===== config.mk =====
export PLATFORM = asap7
export DESIGN_NAME = sram_mem_ctrl
export DESIGN_NICKNAME = d
export VERILOG_FILES = /design/src/rtl/sram_mem_ctrl.sv
export SDC_FILE = /design/constraint.sdc
export NUM_CORES = 1
export LEC_CHECK = 0
export ABC_AREA = 1
export BUFFER_PORTS_ARGS = -buffer_cell BUFx4_ASAP7_75t_R
export CAP_MARGIN = 20
export CORE_ASPECT_RATIO = 0.6
export CORE_MARGIN = 1
export CORE_UTILIZATION = 53
export CORNER = TC
export DETAILED_ROUTE_END_ITERATION = 10
export PLACE_DENSITY = 0.83
export SLEW_MARGIN = 20
export SYNTH_ARGS = -nofsm -noshare
export SYNTH_HDL_FRONTEND = slang
export SYNTH_SLANG_ARGS = --single-unit
export TNS_END_PERCENT = 50

===== constraint.sdc =====
# times in ps, capacitances in fF
create_clock -name clk_50M -period 350 [get_ports clk_50M]
set_input_delay 35 -clock clk_50M [delete_from_list [all_inputs] [get_ports clk_50M]]
set_output_delay 35 -clock clk_50M [all_outputs]
set_load 2 [all_outputs]

===== src/rtl/sram_mem_ctrl.sv =====
// Single-port SRAM sequencer: optional data access, then instruction fetch, then a one-cycle DONE.
// Optional one-entry fetch buffer is enabled by defining SRAM_CTRL_FETCH_BUF_EN.
module sram_mem_ctrl #(
  parameter int WAIT_CYCLES = 2,
  parameter int ADDR_BITS   = 20
) (
  input  logic                 clk_50M,
  input  logic                 reset_btn,
  input  logic [31:0]          pc_in,
  output logic [31:0]          instruction,
  input  logic [31:0]          mem_addr,
  input  logic [31:0]          mem_wdata,
  input  logic [4:0]           mem_ctrl_signal,
  output logic [31:0]          mem_rdata,
  output logic                 mem_stall,
  output logic [ADDR_BITS-1:0] ram_addr,
  output logic [31:0]          ram_data_o,
  input  logic [31:0]          ram_data_i,
  output logic                 ram_data_oe,
  output logic [3:0]           ram_be_n,
  output logic                 ram_ce_n,
  output logic                 ram_oe_n,
  output logic                 ram_we_n
);

  typedef enum logic [1:0] {IDLE, DATA, FETCH, DONE} state_t;

  state_t                 state;
  state_t                 state_nxt;
  logic [3:0]             wait_cnt;
  logic                   last_cyc;

  logic [ADDR_BITS-1:0]   pc_word_q;
  logic [ADDR_BITS-1:0]   addr_word_q;
  logic [1:0]             off_q;
  logic [31:0]            wdata_q;
  logic [4:0]             ctrl_q;

  logic                   req_data;
  logic                   req_wr;
  logic                   wr_q;
  logic                   buf_hit_in;
  logic                   buf_hit_q;

  logic [3:0]             wr_be_n;
  logic [31:0]            wr_lanes;
  logic [7:0]             ld_byte;
  logic [15:0]            ld_half;
  logic [31:0]            ld_val;

  logic                   unused_in;

  assign req_wr    = mem_ctrl_signal[3];
  assign req_data  = mem_ctrl_signal[4] | mem_ctrl_signal[3];
  assign wr_q      = ctrl_q[3];
  assign last_cyc  = (wait_cnt == 4'(WAIT_CYCLES - 1));
  assign unused_in = ^{pc_in[31:ADDR_BITS+2], pc_in[1:0], mem_addr[31:ADDR_BITS+2]};

`ifdef SRAM_CTRL_FETCH_BUF_EN
  logic                 buf_vld;
  logic [ADDR_BITS-1:0] buf_addr;
  logic [31:0]          buf_dat;
  logic                 fetch_skip;

  assign buf_hit_in = buf_vld && (buf_addr == pc_in[ADDR_BITS+1:2]);
  assign buf_hit_q  = buf_vld && (buf_addr == pc_word_q);
  assign fetch_skip = (state_nxt == DONE) && (state != FETCH);

  // A write leaving IDLE invalidates before the DATA-end hit check sees buf_vld.
  always_ff @(posedge clk_50M) begin
    if (reset_btn) begin
      buf_vld  <= 1'b0;
      buf_addr <= '0;
      buf_dat  <= '0;
    end else if (state == FETCH && last_cyc) begin
      buf_vld  <= 1'b1;
      buf_addr <= pc_word_q;
      buf_dat  <= ram_data_i;
    end else if (state == IDLE && req_wr && buf_vld &&
                 buf_addr == mem_addr[ADDR_BITS+1:2]) begin
      buf_vld  <= 1'b0;
    end
  end
`else
  assign buf_hit_in = 1'b0;
  assign buf_hit_q  = 1'b0;
`endif

  always_ff @(posedge clk_50M) begin
    if (reset_btn) begin
      state    <= IDLE;
      wait_cnt <= '0;
    end else begin
      state <= state_nxt;
      if ((state == DATA || state == FETCH) && !last_cyc)
        wait_cnt <= wait_cnt + 4'd1;
      else
        wait_cnt <= '0;
    end
  end

  always_comb begin
    state_nxt = state;
    case (state)
      IDLE: begin
        if (req_data)        state_nxt = DATA;
        else if (buf_hit_in) state_nxt = DONE;
        else                 state_nxt = FETCH;
      end
      DATA:    if (last_cyc) state_nxt = buf_hit_q ? DONE : FETCH;
      FETCH:   if (last_cyc) state_nxt = DONE;
      DONE:    state_nxt = IDLE;
      default: state_nxt = IDLE;
    endcase
  end

  // Request is latched every IDLE cycle; the core's inputs are ignored once stalled.
  always_ff @(posedge clk_50M) begin
    if (reset_btn) begin
      pc_word_q   <= '0;
      addr_word_q <= '0;
      off_q       <= '0;
      wdata_q     <= '0;
      ctrl_q      <= '0;
    end else if (state == IDLE) begin
      pc_word_q   <= pc_in[ADDR_BITS+1:2];
      addr_word_q <= mem_addr[ADDR_BITS+1:2];
      off_q       <= mem_addr[1:0];
      wdata_q     <= mem_wdata;
      ctrl_q      <= mem_ctrl_signal;
    end
  end

  always_comb begin
    case (ctrl_q[1:0])
      2'b00: begin
        wr_be_n  = ~(4'b0001 << off_q);
        wr_lanes = {4{wdata_q[7:0]}};
      end
      2'b01: begin
        wr_be_n  = off_q[1] ? 4'b0011 : 4'b1100;
        wr_lanes = {2{wdata_q[15:0]}};
      end
      default: begin
        wr_be_n  = 4'b0000;
        wr_lanes = wdata_q;
      end
    endcase
  end

  always_comb begin
    ld_byte = ram_data_i[8*off_q +: 8];
    ld_half = ram_data_i[16*off_q[1] +: 16];
    case (ctrl_q[1:0])
      2'b00:   ld_val = {{24{ctrl_q[2] & ld_byte[7]}}, ld_byte};
      2'b01:   ld_val = {{16{ctrl_q[2] & ld_half[15]}}, ld_half};
      default: ld_val = ram_data_i;
    endcase
  end

  always_comb begin
    ram_ce_n    = 1'b1;
    ram_oe_n    = 1'b1;
    ram_we_n    = 1'b1;
    ram_be_n    = 4'hF;
    ram_data_oe = 1'b0;
    ram_addr    = '0;
    ram_data_o  = '0;
    case (state)
      DATA: begin
        ram_ce_n = 1'b0;
        ram_addr = addr_word_q;
        if (wr_q) begin
          ram_data_oe = 1'b1;
          ram_we_n    = (wait_cnt == 4'd0);
          ram_be_n    = wr_be_n;
          ram_data_o  = wr_lanes;
        end else begin
          ram_oe_n = 1'b0;
          ram_be_n = 4'h0;
        end
      end
      FETCH: begin
        ram_ce_n = 1'b0;
        ram_oe_n = 1'b0;
        ram_be_n = 4'h0;
        ram_addr = pc_word_q;
      end
      default: ;
    endcase
  end

  assign mem_stall = ~reset_btn & (state != DONE);

  always_ff @(posedge clk_50M) begin
    if (reset_btn) begin
      instruction <= '0;
      mem_rdata   <= '0;
    end else begin
      if (state == DATA && last_cyc)
        mem_rdata <= wr_q ? 32'h0 : ld_val;
      if (state == FETCH && last_cyc)
        instruction <= ram_data_i;
`ifdef SRAM_CTRL_FETCH_BUF_EN
      if (fetch_skip)
        instruction <= buf_dat;
`endif
    end
  end

endmodule


Word-level counts from Yosys, hierarchy flattened

Index checks and enable logic that the tools add are counted.

Shifts and indexed selects: 3
Reduce and logical (&&, ||, !) cells: 11
Add/subtract/negate cells: 1
Mux-type cells: 20
Bitwise operators: 7
Equal/unequal tests: 8

Operators by type and width:

| cell                  | number |
|---|---|
| $pmux W32 S2          | 2 |
| $mux W32              | 3 |
| $pmux W20 S2          | 1 |
| $shiftx A32 B6 Y16    | 1 |
| $shiftx A32 B6 Y8     | 1 |
| $pmux W4 S2           | 2 |
| $mux W4               | 2 |
| $pmux W2 S4           | 1 |
| $mux W2               | 3 |
| $ne A2 B2 Y1 const B  | 3 |
| $mux W1               | 5 |
| $add A4 B1 Y4 const B | 1 |
| $eq A2 B1 Y1 const B  | 2 |
| $eq A2 B2 Y1 const B  | 2 |
| $eq A4 B1 Y1 const B  | 1 |
| $logic_not A2 Y1      | 2 |
| $logic_not A4 Y1      | 1 |
| $not A4 Y4            | 1 |
| $reduce_or A2 Y1      | 2 |
| $shl A1 B2 Y4 const A | 1 |
| $and A1 B1 Y1         | 3 |
| $logic_and A1 B1 Y1   | 3 |
| $not A1 Y1            | 2 |
| $pmux W1 S2           | 1 |
| other kinds (4)       | 4 |

Output and inout bits: 125
Flip-flop bits (word level): 148
Word-level logic and storage cells: 59

Logic depth before layout (Yosys ltp)

Gate-level depths: netlist (run 1).

Depth in word-level cells: 5
Gate-level depth with buffers: 9
Mapped depth without buffers: 7

Worst setup path after synthesis (run 1)

No wires, ideal clock.

Path kind: register to output
From: register state[1]
To: output port ram_data_o[19]
Setup slack: 87.2 ps
Buffers on the path: 2
Cell stages (with the launch flop): 8
Arrival time: 227.8 ps
Required time: 315.0 ps
Cells stage by stage: DFFHQNx1 > INVx1 > NOR2x1 > INVx2 > NOR2x1 > BUFx2 > BUFx2 > AND2x2

Longest elaborated chain between the ends: 2

Ends and longest elaborated chain:

| item                   | RTL line | source |
|---|---|---|
| from (decl)            | 28       | `state_t state;` |
| from (signal assigned) | 94       | `state <= state_nxt;` |
| $eq A2 B1 Y1           | 169      | `case (state)` |
| $mux W32               | 169      |  |
| to (decl)              | 17       | `output logic [31:0] ram_data_o,` |

No other way between the ends.

Worst setup path after layout (run 1)

From: register ctrl_q[1]
To: output port ram_data_o[29]

Longest elaborated chain between the ends: 4
Elaborated cells between the ends (all ways): 5
Those cells by class: eq/ne (1); mux (3); reduce/logical (1)

Ends and longest elaborated chain:

| item                                                    | RTL line | source |
|---|---|---|
| from (decl)                                             | 37       | `logic [4:0] ctrl_q;` |
| from (signal assigned)                                  | 130      | `ctrl_q <= mem_ctrl_signal;` |
| $eq A2 B1 Y1 / $logic_not A2 Y1 (equally long branches) | 135      | `case (ctrl_q[1:0])` |
| $pmux W32 S2 (*)                                        | 135      |  |
| $mux W32 (*)                                            | 173      | `if (wr_q) begin` |
| $mux W32 (*)                                            | 169      |  |

Every way passes the cells marked *; elsewhere a longest branch is shown, timed or not.

==> impl_metrics.prom, run 1 <==
# TYPE chip_impl_metric gauge
chip_impl_metric{name="chipHeight",unit="um"} 13.2
chip_impl_metric{name="slew_viol_final",unit=""} 0
chip_impl_metric{name="fin_worst_hold_slack",unit="ps"} 3.34
chip_impl_metric{name="pwr-share-clk",unit="%"} 19.5
chip_impl_metric{name="max_freq",unit="MHz"} 2910
chip_impl_info{name="critical-path-slowest-cell",value="DFFHQNx2"} 1
chip_impl_metric{name="maxCapViolCount",unit=""} 0
chip_impl_metric{name="synthesis.area_per_instance",unit="um^2"} 0.126
chip_impl_metric{name="netlist-cell-type-count",unit=""} 26
chip_impl_info{name="holdPathEnd",value="instruction[26]$_SDFFE_PP0P_"} 1
chip_impl_info{name="worst_path_cell_chain",value="BUFx12f, AND3x1, INVx1, OA21x2, AOI21x1, BUFx4"} 1
chip_impl_metric{name="ir_drop",unit="mV"} 7.26
chip_impl_metric{name="pin_slew_with_the_least_headroom_to_its_limit",unit="ps"} 139
chip_impl_info{name="worstReg2RegStart",value="state[1]$_SDFFE_PP0P_"} 1
chip_impl_metric{name="share_of_total_power_in_combinational_logic",unit="%"} 45.5
chip_impl_metric{name="power_leakage",unit="nW"} 149
chip_impl_metric{name="synth.cell_area",unit="um^2"} 110
chip_impl_metric{name="reg2reg_depth",unit=""} 9
chip_impl_info{name="tritoncts",value="done"} 1
chip_impl_info{name="timing.hold.worst.start",value="ram_data_i[26]"} 1
chip_impl_metric{name="layout.area.seq",unit="um^2"} 43.2
chip_impl_metric{name="final_cells",unit=""} 1285
chip_impl_metric{name="global_route.overflow_total",unit=""} 0
chip_impl_metric{name="clock_sinks",unit=""} 148
chip_impl_metric{name="flop_and_latch_count_out_of_synthesis",unit=""} 148
chip_impl_metric{name="global_route_wire_length_before_repair",unit="mm"} 4.27
chip_impl_info{name="layout_common_cells",value="BUFx4 (235), DFFHQNx1 (146), NAND2x1 (123)"} 1
chip_impl_metric{name="routed-via-count",unit=""} 9071
chip_impl_metric{name="top_level_ports",unit=""} 260
chip_impl_metric{name="layout-drive-gt1-share",unit="%"} 48.4
chip_impl_metric{name="synth_fp_nets",unit=""} 1010
chip_impl_metric{name="routed-wl-m4",unit="um"} 399
chip_impl_metric{name="final.min_clock_period",unit="ps"} 344
chip_impl_metric{name="timing.critical_path.fanout_max",unit=""} 46
chip_impl_metric{name="antenna_cells",unit=""} 0
chip_impl_metric{name="timing.reg2reg.setup_slack",unit="ps"} 57
chip_impl_metric{name="tritoncts.num_buffers",unit=""} 17
chip_impl_metric{name="ys.warnings.count",unit=""} 1
chip_impl_info{name="final_common_cell",value="BUFx4"} 1
chip_impl_metric{name="critical_path_required",unit="ps"} 315
chip_impl_metric{name="placeableCoreArea",unit="um^2"} 205
chip_impl_metric{name="seq_power_share",unit="%"} 35.0
chip_impl_metric{name="dieArea",unit="um^2"} 271
chip_impl_metric{name="internal_portion_of_total_power",unit="W"} 0.00152
chip_impl_info{name="timing.hold.worst.class",value="in -> reg"} 1
chip_impl_metric{name="m3_wirelength",unit="mm"} 1.12
chip_impl_metric{name="floorplan.initialDensity",unit="%"} 53.6
chip_impl_metric{name="remaining_drc_errors",unit=""} 0
chip_impl_metric{name="totalWireLength",unit="mm"} 2.80
chip_impl_metric{name="vias_per_cell",unit=""} 7.06
chip_impl_metric{name="min_period_over_period",unit="%"} 98.3
chip_impl_metric{name="final.setup_skew",unit="ps"} 5.47
chip_impl_metric{name="data_arrival_critical_path",unit="ps"} 309
chip_impl_metric{name="sequential_element_share_of_the_synthesized_area",unit="%"} 39.2
chip_impl_metric{name="synth_cells",unit=""} 875
chip_impl_metric{name="globalplace.congestion",unit=""} 0.568
chip_impl_metric{name="initialDrtViolationCount",unit=""} 273
chip_impl_info{name="cp-end-kind",value="output port"} 1
chip_impl_metric{name="groute.usage.overall",unit="%"} 12.3
chip_impl_metric{name="nets",unit=""} 1325
chip_impl_metric{name="avgRoutedWirePerCell",unit="um"} 2.18
chip_impl_metric{name="setup_viol",unit=""} 0
chip_impl_metric{name="ant_nets",unit=""} 0
chip_impl_metric{name="grt_pass1_vias",unit=""} 8182
chip_impl_metric{name="hold_path_depth",unit=""} 4
chip_impl_metric{name="cts.htree.levels",unit=""} 4
chip_impl_metric{name="cts.clk_slew.worst_paths",unit="ps"} 16
chip_impl_metric{name="portBuffers",unit=""} 237
chip_impl_metric{name="power_switching",unit="W"} 0.000921
chip_impl_metric{name="cts.path.max_buffers",unit=""} 2
chip_impl_metric{name="detailedPlacementHpwl",unit="mm"} 2.02
chip_impl_metric{name="power_density",unit="nW/um^2"} 16600
chip_impl_info{name="kind_of_start_point_of_the_critical_path",value="flop"} 1
chip_impl_info{name="cts_root_buffer",value="BUFx4"} 1
chip_impl_info{name="status",value="finished, final reports clean"} 1
chip_impl_metric{name="area_growth_syn_to_layout",unit="%"} 33.8
chip_impl_metric{name="die_x",unit="um"} 20.6
chip_impl_info{name="path_class",value="reg -> out"} 1
chip_impl_metric{name="num_rows",unit=""} 41
chip_impl_metric{name="power_switching_share",unit="%"} 37.7
chip_impl_metric{name="worstSkewPairLatency",unit="ps"} 85
chip_impl_metric{name="multi_input_comb_area",unit="um^2"} 55.7
chip_impl_metric{name="finalHoldViolCount",unit=""} 0
chip_impl_info{name="worstReg2RegEnd",value="mem_rdata[18]$_SDFFE_PP0P_"} 1
chip_impl_metric{name="timing.slew.headroom",unit="%"} 56.5
chip_impl_metric{name="cpPeakStageDelay",unit="ps"} 76
chip_impl_metric{name="placedCellCount",unit=""} 1142
chip_impl_metric{name="routedLengthm2",unit="mm"} 1.15
chip_impl_metric{name="maximum_number_of_pins_on_one_net_before_global_route_repair",unit=""} 117
chip_impl_metric{name="fillerInstances",unit=""} 1047
chip_impl_info{name="grt_setup_unrepaired",value="yes"} 1
chip_impl_metric{name="dr.pass1.iters",unit=""} 4
[state kept, by name (all words and copies together) (netlist names)]
| register | count |
|---|---|
| instruction | 32 |
| mem_rdata | 32 |
| wdata_q | 32 |
| addr_word_q | 20 |
| pc_word_q | 20 |
| ctrl_q | 4 |
| wait_cnt | 4 |
| off_q | 2 |
| state | 2 |
[area by class of cell]
cell class,count,area share (%)
tap,82,1.62
timing repair buffer,368,24.0
clock inverter,5,0.267
multi-input combinational,534,37.8
clock buffer,27,3.26
sequential,148,29.3
inverter,121,3.72
[cell families after synthesis]
logic type | synth area share [%]
xor gates and xnor gates | 0.146
buffers and inverters | 10.3
AOI/OAI and AO/OA | 32.1
DFF | 39.2
and+or+nand+nor | 18.2
[power groups by stage]
stage | clock network (W) | logic [W] | registers, W
floorplan | 0 | 0.000865 | 0.000849
global placement | 0 | 0.00105 | 0.000870
finish | 0.000476 | 0.00111 | 0.000855
detailed placement | 0 | 0.00105 | 0.000870
global route | 0.000495 | 0.00116 | 0.000863
CTS | 0.000478 | 0.00109 | 0.000853
[cell usage after synthesis, drive strengths merged]
cell type	count	area share, %
OAI21	36	3.8
AOI21	68	7.2
NOR3	1	0.15
OAI22	39	5.2
OR2	1	0.080
INV	121	4.9
AO32	5	0.53
AO21	28	2.2
NAND2	124	9.9
NOR2	51	4.2
OR3	4	0.32
AND2	34	2.7
DFFHQN	148	39
BUF	73	5.4
OA211	79	8.4
OA21	51	4.7
AND3	11	0.87
XOR2	1	0.15
[through the flow]
step	setup slack (ps)	utilization [%]	setup TNS, ps	total power, W	instance area (um^2)
3_5_place_dp	51.4	65.0	0	0.00192	133
6_report	6.10	71.8	0	0.00244	147
5_1_grt	-5.14	71.8	-17.5	0.00252	147
2_1_floorplan	87.2	-	0	0.00171	110
3_3_place_gp	53.2	65.0	0	0.00192	133
4_1_cts	0.380	71.1	0	0.00242	146
[critical path: cells and delay by family, from the launching register on]
kind / cells / cell delay (ps)
flip-flops: 1 / 76
AO/OA/AOI/OAI: 2 / 32
buffers and inverters: 3 / 76
AND/OR/NAND/NOR: 1 / 31
[worst max-delay path by stage]
| stage | start | cells after the start | slack [ps] | to |
|---|---|---|---|---|
| 6_report | ctrl_q[1]$_SDFFE_PP0P_ | 6 | 6 | ram_data_o[29] |
| 5_1_grt | state[1]$_SDFFE_PP0P_ | 7 | -5 | ram_be_n[3] |
| 4_1_cts | state[1]$_SDFFE_PP0P_ | 7 | 0.4 | ram_be_n[0] |
| 3_5_place_dp | state[1]$_SDFFE_PP0P_ | 7 | 51 | ram_data_o[21] |
| 3_3_place_gp | state[1]$_SDFFE_PP0P_ | 7 | 53 | ram_data_o[22] |
| 2_1_floorplan | state[1]$_SDFFE_PP0P_ | 7 | 87 | ram_data_o[19] |
[per-layer routing]
layer	up-vias	GRT usage, %	part of all wire [%]
M4	140	6.22	14
M1	3523	-	-
M6	0	0	0
M2	4732	31.3	41
M5	0	4.38	4.9
M7	-	0	0
M3	676	19.4	40
[repair_timing]
item / 4_1_cts / 5_1_grt
cloned: 0 / 3
setup endpoints to repair: 54 / 53
hold buffers: 96 / 7
hold endpoints to repair: 105 / 7
setup buffers: 2 / 3
gates resized for setup: 11 / 14
(Power assumes the default switching activity.)
==> run 2: changes to the inputs <==
--- a/config.mk
+++ b/config.mk
@@ -12,6 +12,7 @@
 export CORE_MARGIN = 1
 export CORE_UTILIZATION = 53
 export CORNER = TC
+export CTS_BUF_LIST = BUFx8_ASAP7_75t_R BUFx16f_ASAP7_75t_R
 export DETAILED_ROUTE_END_ITERATION = 10
 export PLACE_DENSITY = 0.83
 export SLEW_MARGIN = 20
==> run 2 against run 1 <==
Against the previous run:
- critical path type unchanged
- final cell count decreased by 2.3%
- highest routed layer unchanged
- clock skew is 0.53 ps lower
- total power rose by 4.0%
==> impl_metrics.prom, run 2 (synthesized netlist as in run 1, its figures left out) <==
# TYPE chip_impl_metric gauge
chip_impl_info{name="status",value="finished, final reports clean"} 1
chip_impl_metric{name="die_x",unit="um"} 20.6
chip_impl_metric{name="timing.reg2reg.setup_slack",unit="ps"} 51
chip_impl_info{name="path_class",value="reg -> out"} 1
chip_impl_metric{name="chipHeight",unit="um"} 13.2
chip_impl_metric{name="groute.usage.overall",unit="%"} 12.3
chip_impl_metric{name="cts.htree.levels",unit=""} 4
chip_impl_metric{name="power_switching_share",unit="%"} 37.0
chip_impl_metric{name="worstSkewPairLatency",unit="ps"} 77
chip_impl_info{name="kind_of_start_point_of_the_critical_path",value="flop"} 1
chip_impl_metric{name="finalHoldViolCount",unit=""} 0
chip_impl_metric{name="area_growth_syn_to_layout",unit="%"} 33.1
chip_impl_info{name="critical-path-slowest-cell",value="DFFHQNx1"} 1
chip_impl_metric{name="nets",unit=""} 1295
chip_impl_metric{name="min_period_over_period",unit="%"} 99.8
chip_impl_metric{name="globalplace.congestion",unit=""} 0.568
chip_impl_metric{name="floorplan.initialDensity",unit="%"} 53.6
chip_impl_info{name="grt_setup_unrepaired",value="yes"} 1
chip_impl_metric{name="worst-path-stages",unit=""} 4
chip_impl_metric{name="internal_portion_of_total_power",unit="W"} 0.00160
chip_impl_metric{name="cpPeakStageDelay",unit="ps"} 68
chip_impl_metric{name="cts.clk_slew.worst_paths",unit="ps"} 13
chip_impl_info{name="cp-endpoint",value="ram_addr[9]"} 1
chip_impl_metric{name="top_level_ports",unit=""} 260
chip_impl_metric{name="power_switching",unit="W"} 0.000937
chip_impl_metric{name="antenna_cells",unit=""} 0
chip_impl_metric{name="max_freq",unit="MHz"} 2860
chip_impl_metric{name="seq_power_share",unit="%"} 33.8
chip_impl_metric{name="cts.path.max_buffers",unit=""} 2
chip_impl_metric{name="dieArea",unit="um^2"} 271
chip_impl_metric{name="grt_pass1_vias",unit=""} 8102
chip_impl_metric{name="dr.pass1.iters",unit=""} 4
chip_impl_metric{name="ir_drop",unit="mV"} 7.08
chip_impl_info{name="cp-end-kind",value="output port"} 1
chip_impl_metric{name="tritoncts.num_buffers",unit=""} 17
chip_impl_metric{name="final_critical_path_setup_slack",unit="ps"} 0.811
chip_impl_metric{name="initialDrtViolationCount",unit=""} 267
chip_impl_metric{name="placeableCoreArea",unit="um^2"} 205
chip_impl_metric{name="m3_wirelength",unit="mm"} 1.08
chip_impl_metric{name="ant_nets",unit=""} 0
chip_impl_info{name="cp_top_family",value="buffers and inverters"} 1
chip_impl_metric{name="data_arrival_critical_path",unit="ps"} 314
chip_impl_info{name="worstReg2RegStart",value="state[0]$_SDFFE_PP0P_"} 1
chip_impl_metric{name="global_route_wire_length_before_repair",unit="mm"} 4.27
chip_impl_metric{name="slew_viol_final",unit=""} 0
chip_impl_metric{name="timing.critical_path.fanout_max",unit=""} 20
chip_impl_info{name="reg.largest.list",value="instruction (32), mem_rdata (32), wdata_q (32)"} 1
chip_impl_info{name="tritoncts",value="done"} 1
chip_impl_metric{name="final.setup_skew",unit="ps"} 4.94
chip_impl_metric{name="num_rows",unit=""} 41
chip_impl_info{name="worst_path_cell_chain",value="NAND2x1, BUFx4f, OAI22x1, BUFx4"} 1
chip_impl_metric{name="power_leakage",unit="nW"} 149
chip_impl_metric{name="fin_worst_hold_slack",unit="ps"} 5.98
chip_impl_metric{name="layout-drive-gt1-share",unit="%"} 46.9
chip_impl_info{name="critical_path.startpoint",value="state[0]$_SDFFE_PP0P_"} 1
chip_impl_info{name="cts_root_buffer",value="BUFx8"} 1
chip_impl_metric{name="detailedPlacementHpwl",unit="mm"} 2.02
chip_impl_metric{name="fillerInstances",unit=""} 1081
chip_impl_metric{name="critical_path_required",unit="ps"} 315
chip_impl_info{name="layout_common_cells",value="BUFx4 (234), DFFHQNx1 (147), NAND2x1 (123)"} 1
chip_impl_metric{name="maximum_number_of_pins_on_one_net_before_global_route_repair",unit=""} 117
chip_impl_metric{name="post-place-ws",unit="ps"} 51.4
chip_impl_metric{name="reg2reg_depth",unit=""} 8
chip_impl_info{name="final_common_cell",value="BUFx4"} 1
chip_impl_info{name="timing.hold.worst.class",value="in -> reg"} 1
chip_impl_metric{name="share_of_total_power_in_combinational_logic",unit="%"} 43.0
chip_impl_metric{name="final.min_clock_period",unit="ps"} 349
chip_impl_metric{name="pin_slew_with_the_least_headroom_to_its_limit",unit="ps"} 161
chip_impl_metric{name="remaining_drc_errors",unit=""} 0
chip_impl_metric{name="vias_per_cell",unit=""} 7.05
chip_impl_metric{name="avgRoutedWirePerCell",unit="um"} 2.20
chip_impl_metric{name="layout.area.seq",unit="um^2"} 43.2
chip_impl_metric{name="pwr-share-clk",unit="%"} 23.2
chip_impl_info{name="worstReg2RegEnd",value="mem_rdata[13]$_SDFFE_PP0P_"} 1
chip_impl_metric{name="totalWireLength",unit="mm"} 2.76
chip_impl_metric{name="timing.slew.headroom",unit="%"} 49.5
chip_impl_metric{name="portBuffers",unit=""} 237
chip_impl_metric{name="worstPathBufferInverterCount",unit=""} 2
chip_impl_metric{name="multi_input_comb_area",unit="um^2"} 55.6
chip_impl_metric{name="power_density",unit="nW/um^2"} 17300
chip_impl_metric{name="routedLengthm2",unit="mm"} 1.15
chip_impl_metric{name="maxCapViolCount",unit=""} 0
chip_impl_metric{name="setup_viol",unit=""} 0
chip_impl_metric{name="hold_path_depth",unit=""} 4
chip_impl_metric{name="routed-wl-m4",unit="um"} 380
chip_impl_metric{name="clock_sinks",unit=""} 148
chip_impl_metric{name="global_route.overflow_total",unit=""} 0
chip_impl_metric{name="routed-via-count",unit=""} 8843
-- run 2: metal layers --
layer / track usage [%] / vias up / share of wire (%)
M1: - / 3462 / -
M2: 31.1 / 4613 / 42
M3: 19.3 / 623 / 39
M4: 6.35 / 145 / 14
M5: 4.61 / 0 / 5.3
M6: 0 / 0 / 0
M7: 0 / - / 0
-- run 2: worst min path at each step --
stage	start	endpoint	slack, ps
2_1_floorplan	mem_ctrl_signal[0]	ctrl_q[0]$_SDFFE_PP0P_	54
3_3_place_gp	instruction[8]$_SDFFE_PP0P_	instruction[8]$_SDFFE_PP0P_	67
3_5_place_dp	instruction[1]$_SDFFE_PP0P_	instruction[1]$_SDFFE_PP0P_	67
4_1_cts	ram_data_i[22]	instruction[22]$_SDFFE_PP0P_	3
5_1_grt	ram_data_i[21]	instruction[21]$_SDFFE_PP0P_	5
6_report	ram_data_i[22]	instruction[22]$_SDFFE_PP0P_	6
-- run 2: power groups by stage --
stage / logic, W / clock network, W / registers, W
6_report: 0.00109 / 0.000589 / 0.000857
3_3_place_gp: 0.00105 / 0 / 0.000870
4_1_cts: 0.00108 / 0.000591 / 0.000857
3_5_place_dp: 0.00105 / 0 / 0.000870
2_1_floorplan: 0.000865 / 0 / 0.000849
5_1_grt: 0.00114 / 0.000608 / 0.000865
-- run 2: worst min-delay path: stages --
cell and delay, ps:
BUFx4 23, INVx1 12, AOI21x1 11, OA21x2 17
-- run 2: through the flow --
step	power (W)	cell area [um^2]	std cells	utilization (%)	TNS, ps
after floorplan	0.00171	110	875	-	0
after global placement	0.00192	133	1142	65.0	0
after detailed placement	0.00192	133	1142	65.0	0
after CTS	0.00252	146	1254	71.2	-1.15
after global routing	0.00261	146	1255	71.4	-110
final	0.00254	146	1255	71.4	0
-- run 2: layout make-up --
type / count / share of cell area, %
Tap cell: 82 / 1.63
Clock inverter: 11 / 0.488
Clock buffer: 21 / 4.10
Inverter: 121 / 3.73
Timing Repair Buffer: 339 / 22.5
Multi-Input combinational cell: 533 / 38.0
Sequential cell: 148 / 29.5
-- run 2: timing repair --
| action | CTS | global route |
|---|---|---|
| gates resized for setup | 5 | 10 |
| setup buffers | 1 | 1 |
| setup endpoints to repair | 53 | 50 |
| hold endpoints to repair | 84 | 0 |
| hold buffers | 79 | 0 |
